**src/rtl/pwm_pkg.sv**
```systemverilog
// Shared constants for the PWM sequencer and the SPI register bank that feeds it.
//   - Timebase / channel geometry constants.
//   - SPI register addresses of the five configuration bytes.
//   - pwm_level(): per-channel compare used by the output stage.
package pwm_pkg;

  localparam int PWM_CNT_W        = 8;
  localparam int PWM_NUM_CH       = 16;
  localparam int PWM_PRE_W        = 16;
  localparam logic [7:0] PWM_DUTY_FULL = 8'hFF;
  localparam int PWM_STAGGER_STEP = 16;

  // SPI register bank addresses
  localparam logic [7:0] REG_EN_OUT_7_0  = 8'h00;
  localparam logic [7:0] REG_EN_OUT_15_8 = 8'h01;
  localparam logic [7:0] REG_EN_PWM_7_0  = 8'h02;
  localparam logic [7:0] REG_EN_PWM_15_8 = 8'h03;
  localparam logic [7:0] REG_PWM_DUTY    = 8'h04;

  // Full-scale duty is forced high so a 100 % channel never shows a
  // one-count low pulse when the count reaches 255.
  function automatic logic pwm_level(input logic [PWM_CNT_W-1:0] cc,
                                     input logic [PWM_CNT_W-1:0] duty);
    return (duty == PWM_DUTY_FULL) ? 1'b1 : (cc < duty);
  endfunction

endpackage

```
**src/rtl/pwm_timebase.sv**
```systemverilog
// PWM timebase: prescaler, 8-bit PWM count, wrap-tick detect and
// period_start pulse.
//   clk, rst_n    : clock, asynchronous active-low reset
//   cnt           : PWM count, advances once per PRESCALE clk, wraps 255->0
//   wrap_tick     : combinational, high on the tick that wraps cnt 255->0
//   period_start  : registered one-clk pulse aligned with the first clk on
//                   which the controller's registered outputs reflect cnt=0
module pwm_timebase
  import pwm_pkg::*;
#(
  parameter int PRESCALE = 13
) (
  input  logic                 clk,
  input  logic                 rst_n,
  output logic [PWM_CNT_W-1:0] cnt,
  output logic                 wrap_tick,
  output logic                 period_start
);

  localparam logic [PWM_PRE_W-1:0] PRE_MAX = PWM_PRE_W'(PRESCALE - 1);

  logic [PWM_PRE_W-1:0] pre;
  logic                 tick;
  logic                 wrap_q;

  assign tick      = (pre == PRE_MAX);
  assign wrap_tick = tick && (cnt == {PWM_CNT_W{1'b1}});

  // wrap_q marks the clk on which cnt=0 sits in the counter register; the
  // channel outputs are registered from it one clk later, so period_start
  // takes one more stage to line up with them.
  always_ff @(posedge clk or negedge rst_n) begin
    if (!rst_n) begin
      pre          <= '0;
      cnt          <= '0;
      wrap_q       <= 1'b0;
      period_start <= 1'b0;
    end else begin
      pre          <= tick ? '0 : pre + 1'b1;
      if (tick) cnt <= cnt + 1'b1;
      wrap_q       <= wrap_tick;
      period_start <= wrap_q;
    end
  end

endmodule

```
**src/rtl/pwm_controller.sv**
```systemverilog
// PWM sequencer for 16 outputs configured over SPI.
//   clk, rst_n                      : clock, asynchronous active-low reset
//   en_reg_out_7_0/15_8             : per-channel output enable (not shadowed)
//   en_reg_pwm_7_0/15_8             : per-channel PWM mode (shadowed)
//   pwm_duty_cycle                  : shared duty, 0x00 = 0 %, 0xFF = 100 %
//   out_7_0/out_15_8                : registered channel outputs
//   period_start                    : one-clk pulse per PWM period
// PWM mode and duty are captured into shadows on the wrap tick only, so a
// period always completes with the settings it started with.
module pwm_controller
  import pwm_pkg::*;
#(
  parameter int PRESCALE = 13,
  parameter int STAGGER  = 0
) (
  input  logic       clk,
  input  logic       rst_n,
  input  logic [7:0] en_reg_out_7_0,
  input  logic [7:0] en_reg_out_15_8,
  input  logic [7:0] en_reg_pwm_7_0,
  input  logic [7:0] en_reg_pwm_15_8,
  input  logic [7:0] pwm_duty_cycle,
  output logic [7:0] out_7_0,
  output logic [7:0] out_15_8,
  output logic       period_start
);

  logic [PWM_NUM_CH-1:0] en_out;
  logic [PWM_NUM_CH-1:0] en_pwm;
  logic [PWM_NUM_CH-1:0] sh_pwm;
  logic [PWM_CNT_W-1:0]  sh_duty;
  logic [PWM_CNT_W-1:0]  cnt;
  logic                  wrap_tick;
  logic [PWM_NUM_CH-1:0] ch_next;
  logic [PWM_NUM_CH-1:0] out_q;

  assign en_out = {en_reg_out_15_8, en_reg_out_7_0};
  assign en_pwm = {en_reg_pwm_15_8, en_reg_pwm_7_0};

  pwm_timebase #(
    .PRESCALE(PRESCALE)
  ) u_timebase (
    .clk         (clk),
    .rst_n       (rst_n),
    .cnt         (cnt),
    .wrap_tick   (wrap_tick),
    .period_start(period_start)
  );

  always_ff @(posedge clk or negedge rst_n) begin
    if (!rst_n) begin
      sh_pwm  <= '0;
      sh_duty <= '0;
    end else if (wrap_tick) begin
      sh_pwm  <= en_pwm;
      sh_duty <= pwm_duty_cycle;
    end
  end

  // Per-channel compare: with STAGGER, channel i sees the count advanced
  // by 16*i so the high windows of neighbouring channels do not coincide.
  for (genvar i = 0; i < PWM_NUM_CH; i++) begin : g_ch
    localparam logic [PWM_CNT_W-1:0] OFFS =
      PWM_CNT_W'((STAGGER != 0) ? PWM_STAGGER_STEP * i : 0);
    logic [PWM_CNT_W-1:0] cc;
    assign cc = cnt + OFFS;
    // Enable is applied here, unshadowed, so a disable lands next clk.
    assign ch_next[i] = en_out[i] & (sh_pwm[i] ? pwm_level(cc, sh_duty) : 1'b1);
  end

  always_ff @(posedge clk or negedge rst_n) begin
    if (!rst_n) out_q <= '0;
    else        out_q <= ch_next;
  end

  assign out_7_0  = out_q[7:0];
  assign out_15_8 = out_q[15:8];

endmodule

```
**config.mk**
```make
export PLATFORM = asap7
export DESIGN_NAME = pwm_controller
export DESIGN_NICKNAME = d
export VERILOG_FILES = /design/src/rtl/pwm_pkg.sv /design/src/rtl/pwm_timebase.sv /design/src/rtl/pwm_controller.sv
export SDC_FILE = /design/constraint.sdc
export NUM_CORES = 1
export LEC_CHECK = 0
export ABC_AREA = 1
export BUFFER_PORTS_ARGS = -buffer_cell BUFx3_ASAP7_75t_R
export CAP_MARGIN = 25
export CORE_UTILIZATION = 58
export CORNER = WC
export CTS_CLUSTER_SIZE = 25
export DETAILED_ROUTE_END_ITERATION = 10
export GPL_ROUTABILITY_DRIVEN = 0
export HOLD_SLACK_MARGIN = 10.0
export PLACE_DENSITY = 0.82
export SLEW_MARGIN = 10
export SYNTH_ARGS = -nofsm -noshare
export SYNTH_HDL_FRONTEND = slang
export SYNTH_SLANG_ARGS = --single-unit
```
**constraint.sdc**
```tcl
# times in ps, capacitances in fF
create_clock -name clk -period 425 [get_ports clk]
set_input_delay 42.5 -clock clk [delete_from_list [all_inputs] [get_ports clk]]
set_output_delay 42.5 -clock clk [all_outputs]
set_load 1 [all_outputs]
```
==> results of run 1 <==
## metrics by stage
| stage | area, um2 | setup slack (ps) |
|---|---|---|
| global route | 74.6 | 3.15 |
| floorplan | 59.8 | 27.4 |
| finish | 74.6 | 17.1 |
| detailed placement | 66.0 | 29.0 |
| global placement | 66.0 | 36.5 |
| CTS | 74.5 | 21.5 |
## worst max-delay path: cells and delay by family, from the launching register on
family | cells | cell delay [ps]
DFF | 1 | 121
buffers and inverters | 2 | 126
and+or+nand+nor | 4 | 128
## sequential cells by signal, indices dropped and copies added (netlist names)
signal	flops
out_q	16
sh_pwm	16
u_timebase.pre	16
sh_duty	8
u_timebase.cnt	8
u_timebase.period_start	1
u_timebase.wrap_q	1
## kinds of logic (layout without fill, tap and decap cells)
kind of cell / Yosys count / in the layout
other: 1 / 66
adder cells (fa/ha/maj): 2 / 2
XOR/XNOR: 22 / 22
AND/OR/NAND/NOR: 132 / 132
AO/OA/AOI/OAI: 57 / 57
buffers and inverters: 93 / 267
flip-flops: 66 / 66
## worst max-delay path by stage
| stage | slack, ps | to | from |
|---|---|---|---|
| 3_3_place_gp | 37 | sh_pwm[0] | u_timebase.cnt[2] |
| 5_1_grt | 3 | sh_duty[6] | u_timebase.pre[3] |
| 3_5_place_dp | 29 | sh_pwm[2] | u_timebase.cnt[5] |
| 6_report | 17 | sh_pwm[3] | u_timebase.cnt[5] |
| 4_1_cts | 21 | sh_pwm[2] | u_timebase.cnt[5] |
| 2_1_floorplan | 27 | sh_duty[3] | u_timebase.cnt[0] |
## cell usage in the layout, fill, tap and decap left out, types with 2 or more instances in the layout
| cell | instances |
|---|---|
| XOR2x2 | 13 |
| NOR3x1 | 3 |
| INVx3 | 2 |
| INVx1 | 75 |
| XNOR2x2 | 5 |
| NOR3x2 | 2 |
| AND4x1 | 2 |
| INVx4 | 3 |
| BUFx6f | 5 |
| AND2x2 | 8 |
| BUFx2 | 119 |
| OR4x1 | 2 |
| NOR2x2 | 2 |
| AND3x1 | 9 |
| AO21x1 | 4 |
| NOR2x1 | 31 |
| BUFx3 | 60 |
| NAND2x2 | 20 |
| DFFASRHQNx1 | 66 |
| NAND2x1 | 26 |
| OAI21x1 | 27 |
| NAND3x1 | 25 |
| XNOR2x1 | 4 |
| TIEHIx1 | 66 |
| AOI21x1 | 25 |
| MAJx2 | 2 |
## power breakdown
| group | internal (W) | switching (W) | total [W] | leakage [nW] |
|---|---|---|---|---|
| logic | 0.0000184 | 0.0000146 | 0.0000336 | 630 |
| registers | 0.000107 | 0.000000557 | 0.000108 | 166 |
| clock network | 0.0000243 | 0.0000561 | 0.0000805 | 17.6 |
| total | 0.000150 | 0.0000713 | 0.000222 | 814 |
## cell type report
class,instances,area [um2],share of cell area [%]
clock buffers,10,0.729,0.977
clock inverters,6,0.510,0.684
multi-input cells,213,26.0,34.8
inverters,77,3.46,4.63
flip-flops and latches,66,25.0,33.5
tie cells,66,2.89,3.87
well taps,72,2.10,2.81
repair buffers,174,13.9,18.7
## cells in the mapped netlist
| library cell | number | area (um2) |
|---|---|---|
| MAJx2 | 2 | 0.262 |
| BUFx3 | 2 | 0.175 |
| NOR2x1 | 31 | 2.71 |
| BUFx6f | 8 | 1.17 |
| AOI21x1 | 25 | 2.92 |
| NAND2x1 | 26 | 2.27 |
| INVx2 | 1 | 0.0583 |
| NOR2x2 | 2 | 0.292 |
| AND3x1 | 9 | 0.787 |
| XNOR2x2 | 5 | 0.802 |
| NAND3x1 | 25 | 4.01 |
| BUFx4f | 2 | 0.233 |
| OR4x1 | 2 | 0.204 |
| NOR3x2 | 2 | 0.583 |
| XOR2x2 | 13 | 2.08 |
| XNOR2x1 | 4 | 0.700 |
| BUFx12f | 3 | 0.787 |
| INVx6 | 1 | 0.117 |
| OAI21x1 | 27 | 3.15 |
| AOI211x1 | 1 | 0.175 |
| AND4x1 | 2 | 0.204 |
| AO21x1 | 4 | 0.350 |
| AND2x2 | 8 | 0.700 |
| OR3x1 | 1 | 0.0875 |
| BUFx2 | 1 | 0.0729 |
| NAND3x2 | 1 | 0.292 |
| TIEHIx1 | 1 | 0.0437 |
| INVx1 | 75 | 3.28 |
| NOR3x1 | 3 | 0.481 |
| NAND2x2 | 20 | 2.92 |
| DFFASRHQNx1 | 66 | 25.0 |
## per-layer routing
layer | track usage, % | wire length [um] | up-vias
M1 | - | - | 1529
M6 | 0 | 0 | 0
M2 | 21.2 | 346 | 2149
M5 | 3.35 | 44 | 0
M3 | 22.0 | 579 | 232
M4 | 2.20 | 106 | 41
M7 | 0 | 0 | -
==> results.txt, run 1 <==
For the number of warnings reported in the yosys synthesis log, the log shows 1. Measured against its own limit, the worst slew margin works out to 63.9%. Counting along the longest clock path gives a buffer depth of 2. Overall power consumption after layout is estimated at 0.000222 W. On the final layout, the worst clock skew is 10.4 ps. Once detailed placement completed, the half-perimeter wirelength came to 680 um.

The floorplan step defined a core boundary enclosing 95.5 um2. The worst register-to-register path ends at sh_pwm[3]. The tree is rooted in a BUFx2.

Synthesis produced a netlist whose cell count is 373. STA classifies the critical path startpoint as a flip-flop. The final wirelength was 1.08 mm.

For the total global routing track utilization, the log shows 10.0%. Using the TritonRoute via totals, the vias-per-cell ratio works out to 5.78. For the number of global-route vias before repair, the log shows 3895. Power spread over the standard cell area amounts to 2970 nW/um2. The worst slack on hold paths is 22.8 ps. The worst hold path passes through 5 cells. After clock tree synthesis, the clock-pin slew on the worst setup and hold paths is 60 ps. For this run, the top clock speed supported by timing is 2450 MHz. The detailed router placed 3951 vias in this run. The pin count of the biggest net entering global routing was 43.

The initial utilization of the core area, before any placement, comes to 59.6%. Cell with the largest stage delay on the worst path: DFFASRHQNx1. In the finished design, the share of the clock period the worst path needs comes to 96.0%. Cells fill 78.1% of the core in the end. The path with the worst hold slack has its endpoint at sh_pwm[7].

Max-cap violations in this run came to 0. The number of clock buffers inserted by TritonCTS was 9. The flip-flop and latch count after synthesis was 66; the final setup violation count was 0. In the final layout, the share of cells above drive strength 1 is 40.0%. Buffers added to address setup during post-CTS repair amount to 0.

Buffers placed on the I/O ports in this run total 58. Of the total synthesized cell area, the portion taken by XOR and XNOR cells is 6.30%. After floorplanning, the core was divided into 36 placement rows. After layout, the minimum clock period comes to 408 ps. For the final routed database, the setup TNS stands at 0 ps. The delay of the slowest cell on the worst path works out to 121 ps. At the pin with the least slew margin, the transition time is 115 ps.

The logs give 478 ps for the data arrival time of the critical path and 17 ps for the register-to-register setup slack. For the layout filler cell count, the log shows 403. The first detailed-routing pass ran for 3 iterations. Average routed wire per standard cell: 1.57 um. The signal on the critical path passes through INVx1 > NAND3x2 > NOR3x2 > BUFx2 > NAND3x1 > NAND2x2. In the routed design, unresolved DRC markers number 0.

The tools report the max-slew violation count as 0. The run gives 142 um2 as the full die area. From synthesis to final layout, the design area changed by 31.0%.

The maximum vdd drop was 0.00157 V; the cell area after synthesis was 56.9 um2. Summing the sequential cell areas from Yosys gives 43.9% of the chip area. The global-route wire length before repair is 1.80 mm. TritonCTS built the clock tree.

The logs give 0 for the antenna diode count and 66 for the clock sink total. The unique cell type count in the Yosys netlist was 31. The type of the worst min-delay path is in2reg. The startpoint identified for the worst register-to-register timing path is u_timebase.cnt[5].

The area fraction in compound gates after synthesis was 11.6%. The number of hold violations in the final report came out at 0. Setup repair after global routing left no endpoint under its margin.

Summing the areas of all fa, ha and maj instances in the mapped netlist gives 0.461% of the synthesized area. The depth of the most critical reg-to-reg path is 6. The count of nets left with antenna violations once routing finished came out at 0. At the later pin of the worst-skew pair, clock insertion delay measures 99 ps.

Including well taps, the total number of placed cells is 568. Measured along the x axis, the die boundary spans 11.9 um. Of the total synthesized cell area, the portion taken by AND, OR, NAND and NOR gates is 27.3%. Global routing finished with a remaining overflow of 0. The flow ran to the end, and the final reports show no timing, DRC or antenna violations. In this run, the number of DRC markers left after iteration 0 of detailed routing was 75.

After synthesis, the largest family of logic cells by area is simple AND/OR/NAND/NOR gates. For the count of H-tree levels built during CTS, the log shows 3. For this design the static power due to leakage is 814 nW.

The worst setup path is captured at a flip-flop. The peak fanout along the critical path came out at 10. The run gives 495 ps as the worst endpoint required time. The launch point of the worst hold path was en_reg_pwm_7_0[7]. The startpoint-to-endpoint class of the critical path was reg2reg. 59 I/O pins were placed. Hold repair after CTS inserted 98 buffers. For this run, the number of standard cells in the final layout without fillers is 684. The die is 11.9 um tall. After synthesis, the mean cell area works out to 0.153 um2.

For this run, the post-layout net count is 649.
Power figures use the tool's default switching activity.
==> run 2, diff against run 1 <==
--- a/config.mk
+++ b/config.mk
@@ -8,13 +8,15 @@
 export ABC_AREA = 1
 export BUFFER_PORTS_ARGS = -buffer_cell BUFx3_ASAP7_75t_R
 export CAP_MARGIN = 25
-export CORE_UTILIZATION = 58
+export CELL_PAD_IN_SITES_DETAIL_PLACEMENT = 1
+export CELL_PAD_IN_SITES_GLOBAL_PLACEMENT = 2
+export CORE_UTILIZATION = 40
 export CORNER = WC
 export CTS_CLUSTER_SIZE = 25
 export DETAILED_ROUTE_END_ITERATION = 10
 export GPL_ROUTABILITY_DRIVEN = 0
 export HOLD_SLACK_MARGIN = 10.0
-export PLACE_DENSITY = 0.82
+export PLACE_DENSITY_LB_ADDON = 0.1
 export SLEW_MARGIN = 10
 export SYNTH_ARGS = -nofsm -noshare
 export SYNTH_HDL_FRONTEND = slang
==> run 2 against run 1 <==
First-iteration DRC count is 11% lower. Maximum frequency is 3.0% higher. Global-route usage is 2.5 points lower. Via count is 4.2% lower. Largest cell class unchanged. Clock-buffer cell count is 3 higher. Critical path type unchanged. Combinational power is 8.0% lower. Die area is 37% higher. Worst hold slack worse by 9.6 ps. Sequential share of layout area is 0.20 points lower.
==> results.txt, run 2 (synthesized netlist as in run 1, its figures left out) <==
Category of the worst setup path capture point: a flip-flop. Setup repair after global routing left no endpoint under its margin. The routed length on M3 is 563 um (-2.8%). For the number of rows created at floorplan, the log shows 43 (+19%). For the count of H-tree levels built during CTS, the log shows 3 (unchanged).

The share of layout cells above drive strength 1 is 39.2% (-0.79 points). The clock skew is 7.29 ps (-3.16 ps). The clock latency of the later-clocked register in the worst-skew pair is 92 ps (-6 ps), and the maximum vdd drop is 0.00152 V (-3.2%). The tools report the cell area after layout as 75.1 um2 (+0.61%). The via count is 3786 (-4.2%), and the fmax is 2530 MHz (+3.0%).

The max-cap check violation count was 0 (unchanged); the data arrival time of the critical path was 459 ps (-19 ps). The flow ran to the end, and the final reports show no timing, DRC or antenna violations. The run gives 0 (unchanged) as the number of hold violations in the final report.

The starting density of the core came out at 41.3% (-18 points). The total global routing track utilization is 7.57% (-2.5 points), and the full die area is 194 um2 (+37%). Startpoint type of the worst setup path: a flip-flop.

The peak fanout along the critical path works out to 24 (+14). Walking the worst path, the cells encountered are NOR2x2 > NAND3x2 > NOR3x2 > INVx6 > OAI21x1 > NAND2x2. The run gives 3834 (-1.6%) as the number of global-route vias before repair. Startpoint-to-endpoint class of the critical path: reg2reg. Height of the die: 13.9 um (+17%). For the final wirelength, the log shows 1.10 mm (+2.4%).

The clock tree buffer depth came out at 2 (unchanged). The logs give 0 (unchanged) for the antenna diode count and 0 (unchanged) for the final setup violation count. Clock input transition at the sequential cells of the worst setup and hold paths: 36 ps (-24 ps). The M4 wire length was 47 um (-56%); the max-slew violation count was 0 (unchanged). The delay of the slowest cell on the worst path works out to 113 ps (-8 ps). For the total DRC errors in the routed layout, the log shows 0 (unchanged). The worst endpoint required time was 488 ps (-7 ps). The top cell types in the final layout, fill and taps aside, are BUFx2 (102), INVx1 (75), DFFASRHQNx1 (66), TIEHIx1 (66), BUFx3 (58). The max-slew headroom at the worst pin came out at 50.5% (-13 points). Post-CTS repair changed the size of 0 cells. The detailed router's first-iteration violation count was 67 (-11%). The run gives 641 (-1.2%) as the layout net count.

In this run the worst hold path is classified as in2async. Clock root buffer master: BUFx4. The tools report the global-route wire length before repair as 1.85 mm (+2.7%). The number of clock buffers inserted by TritonCTS was 9 (unchanged). The final clock period utilization by the worst path is 93.2% (-2.8 points). The largest registers in the layout are out_q: 16 flops, sh_pwm: 16 flops, u_timebase.pre: 16 flops.

Number of I/O port buffers: 58 (unchanged). The count of nets left with antenna violations after detail routing is 0 (unchanged), and the power density over the cells is 3330 nW/um2 (+12%). Area after detailed placement: 67.2 um2 (+1.8%).

For the pin count of the biggest net entering global routing, the log shows 44 (+2.3%). The x dimension of the die is 13.9 um (+17%). TritonCTS built the clock tree. The tools report the half-perimeter wire length of the detailed placement result as 785 um (+15%).

For the length of routed wiring on M2, the log shows 448 um (+29%). The worst slack on hold paths came out at 13.2 ps (-9.59 ps). Number of placed I/O pins: 59 (unchanged).

Average routed wire per standard cell: 1.60 um (+1.5%). The average via count per standard cell works out to 5.49 (-5.0%). The slowest stage of the critical path belongs to the cell DFFASRHQNx1. The library cell used most frequently in the layout, excluding fill and tap cells, is BUFx2. The leakage power is 830 nW (+1.9%), and the total core area is 138 um2 (+44%).

The remaining global-route overflow was 0 (unchanged); the first-pass iteration count of the detailed router was 4 (+1). The run gives 0 ps (unchanged) as the setup TNS after final layout. The run gives 66 (unchanged) as the clock sink total. Final period demand of the worst path: 396 ps (-11.9 ps).

The area growth from synthesis to layout is 31.8%. The measured slew at the worst slew-check pin works out to 158 ps (+42.8 ps).
==> run 2: cell types whose count changed in the layout (fill, tap and decap cells not counted), sizes merged <==
cell | previous run | this run
BUF | 184 | 179
INV | 83 | 80
==> run 2: power by group <==
part	switching, W	leakage [nW]	total (W)	internal (W)
registers	0.000000502	166	0.000108	0.000107
logic	0.0000137	631	0.0000309	0.0000165
clock network	0.0000523	32.5	0.000111	0.0000583
total	0.0000665	830	0.000250	0.000182
==> run 2: timing repair <==
action	4_1_cts	5_1_grt
hold endpoints to repair	63	7
hold buffers	75	7
setup buffers	0	0
==> run 2: per-stage QoR <==
stage / util (%) / setup WS (ps) / total power (W) / std cells
global route: 54.4 / 14.3 / 0.000259 / 690
finish: 54.4 / 29.0 / 0.000250 / 690
global placement: 48.7 / 32.5 / 0.000132 / 592
floorplan: - / 27.4 / 0.000118 / 438
detailed placement: 48.7 / 32.8 / 0.000132 / 592
CTS: 54.0 / 29.3 / 0.000251 / 683
==> run 2: routing by layer <==
layer / share of wire, % / GRT usage (%)
M2: 41 / 16.5
M3: 51 / 15.7
M4: 4.3 / 1.81
M5: 4.0 / 2.93
M6: 0 / 0
M7: 0 / 0
==> run 2: critical path: cells and delay by family, from the launching register on <==
| kind | cells | cell delay [ps] |
|---|---|---|
| AO/OA/AOI/OAI | 1 | 34 |
| AND/OR/NAND/NOR | 4 | 150 |
| buffers and inverters | 1 | 56 |
| flip-flops | 1 | 113 |
==> run 2: worst paths after layout <==
path                       slack, ps          startpoint  cells after the start                 endpoint
min reg2reg                       73   u_timebase.wrap_q                      1  u_timebase.period_start
min                               13               rst_n                      3                sh_pwm[6]
max                               29   u_timebase.cnt[2]                      6               sh_duty[5]
max in group asynchronous        362               rst_n                      3               sh_duty[5]
min in group clk                  19  en_reg_out_15_8[0]                      5                 out_q[8]
max reg2reg                       29   u_timebase.cnt[2]                      6               sh_duty[5]
==> run 2: area by class of cell <==
type	instances	area [um2]
clock buffers	13	1.65
clock inverters	3	0.233
fillers	1000	62.9
inverters	77	3.46
multi-input cells	213	26.0
flip-flops and latches	66	25.0
well taps	86	2.51
tie cells	66	2.89
repair buffers	166	13.3
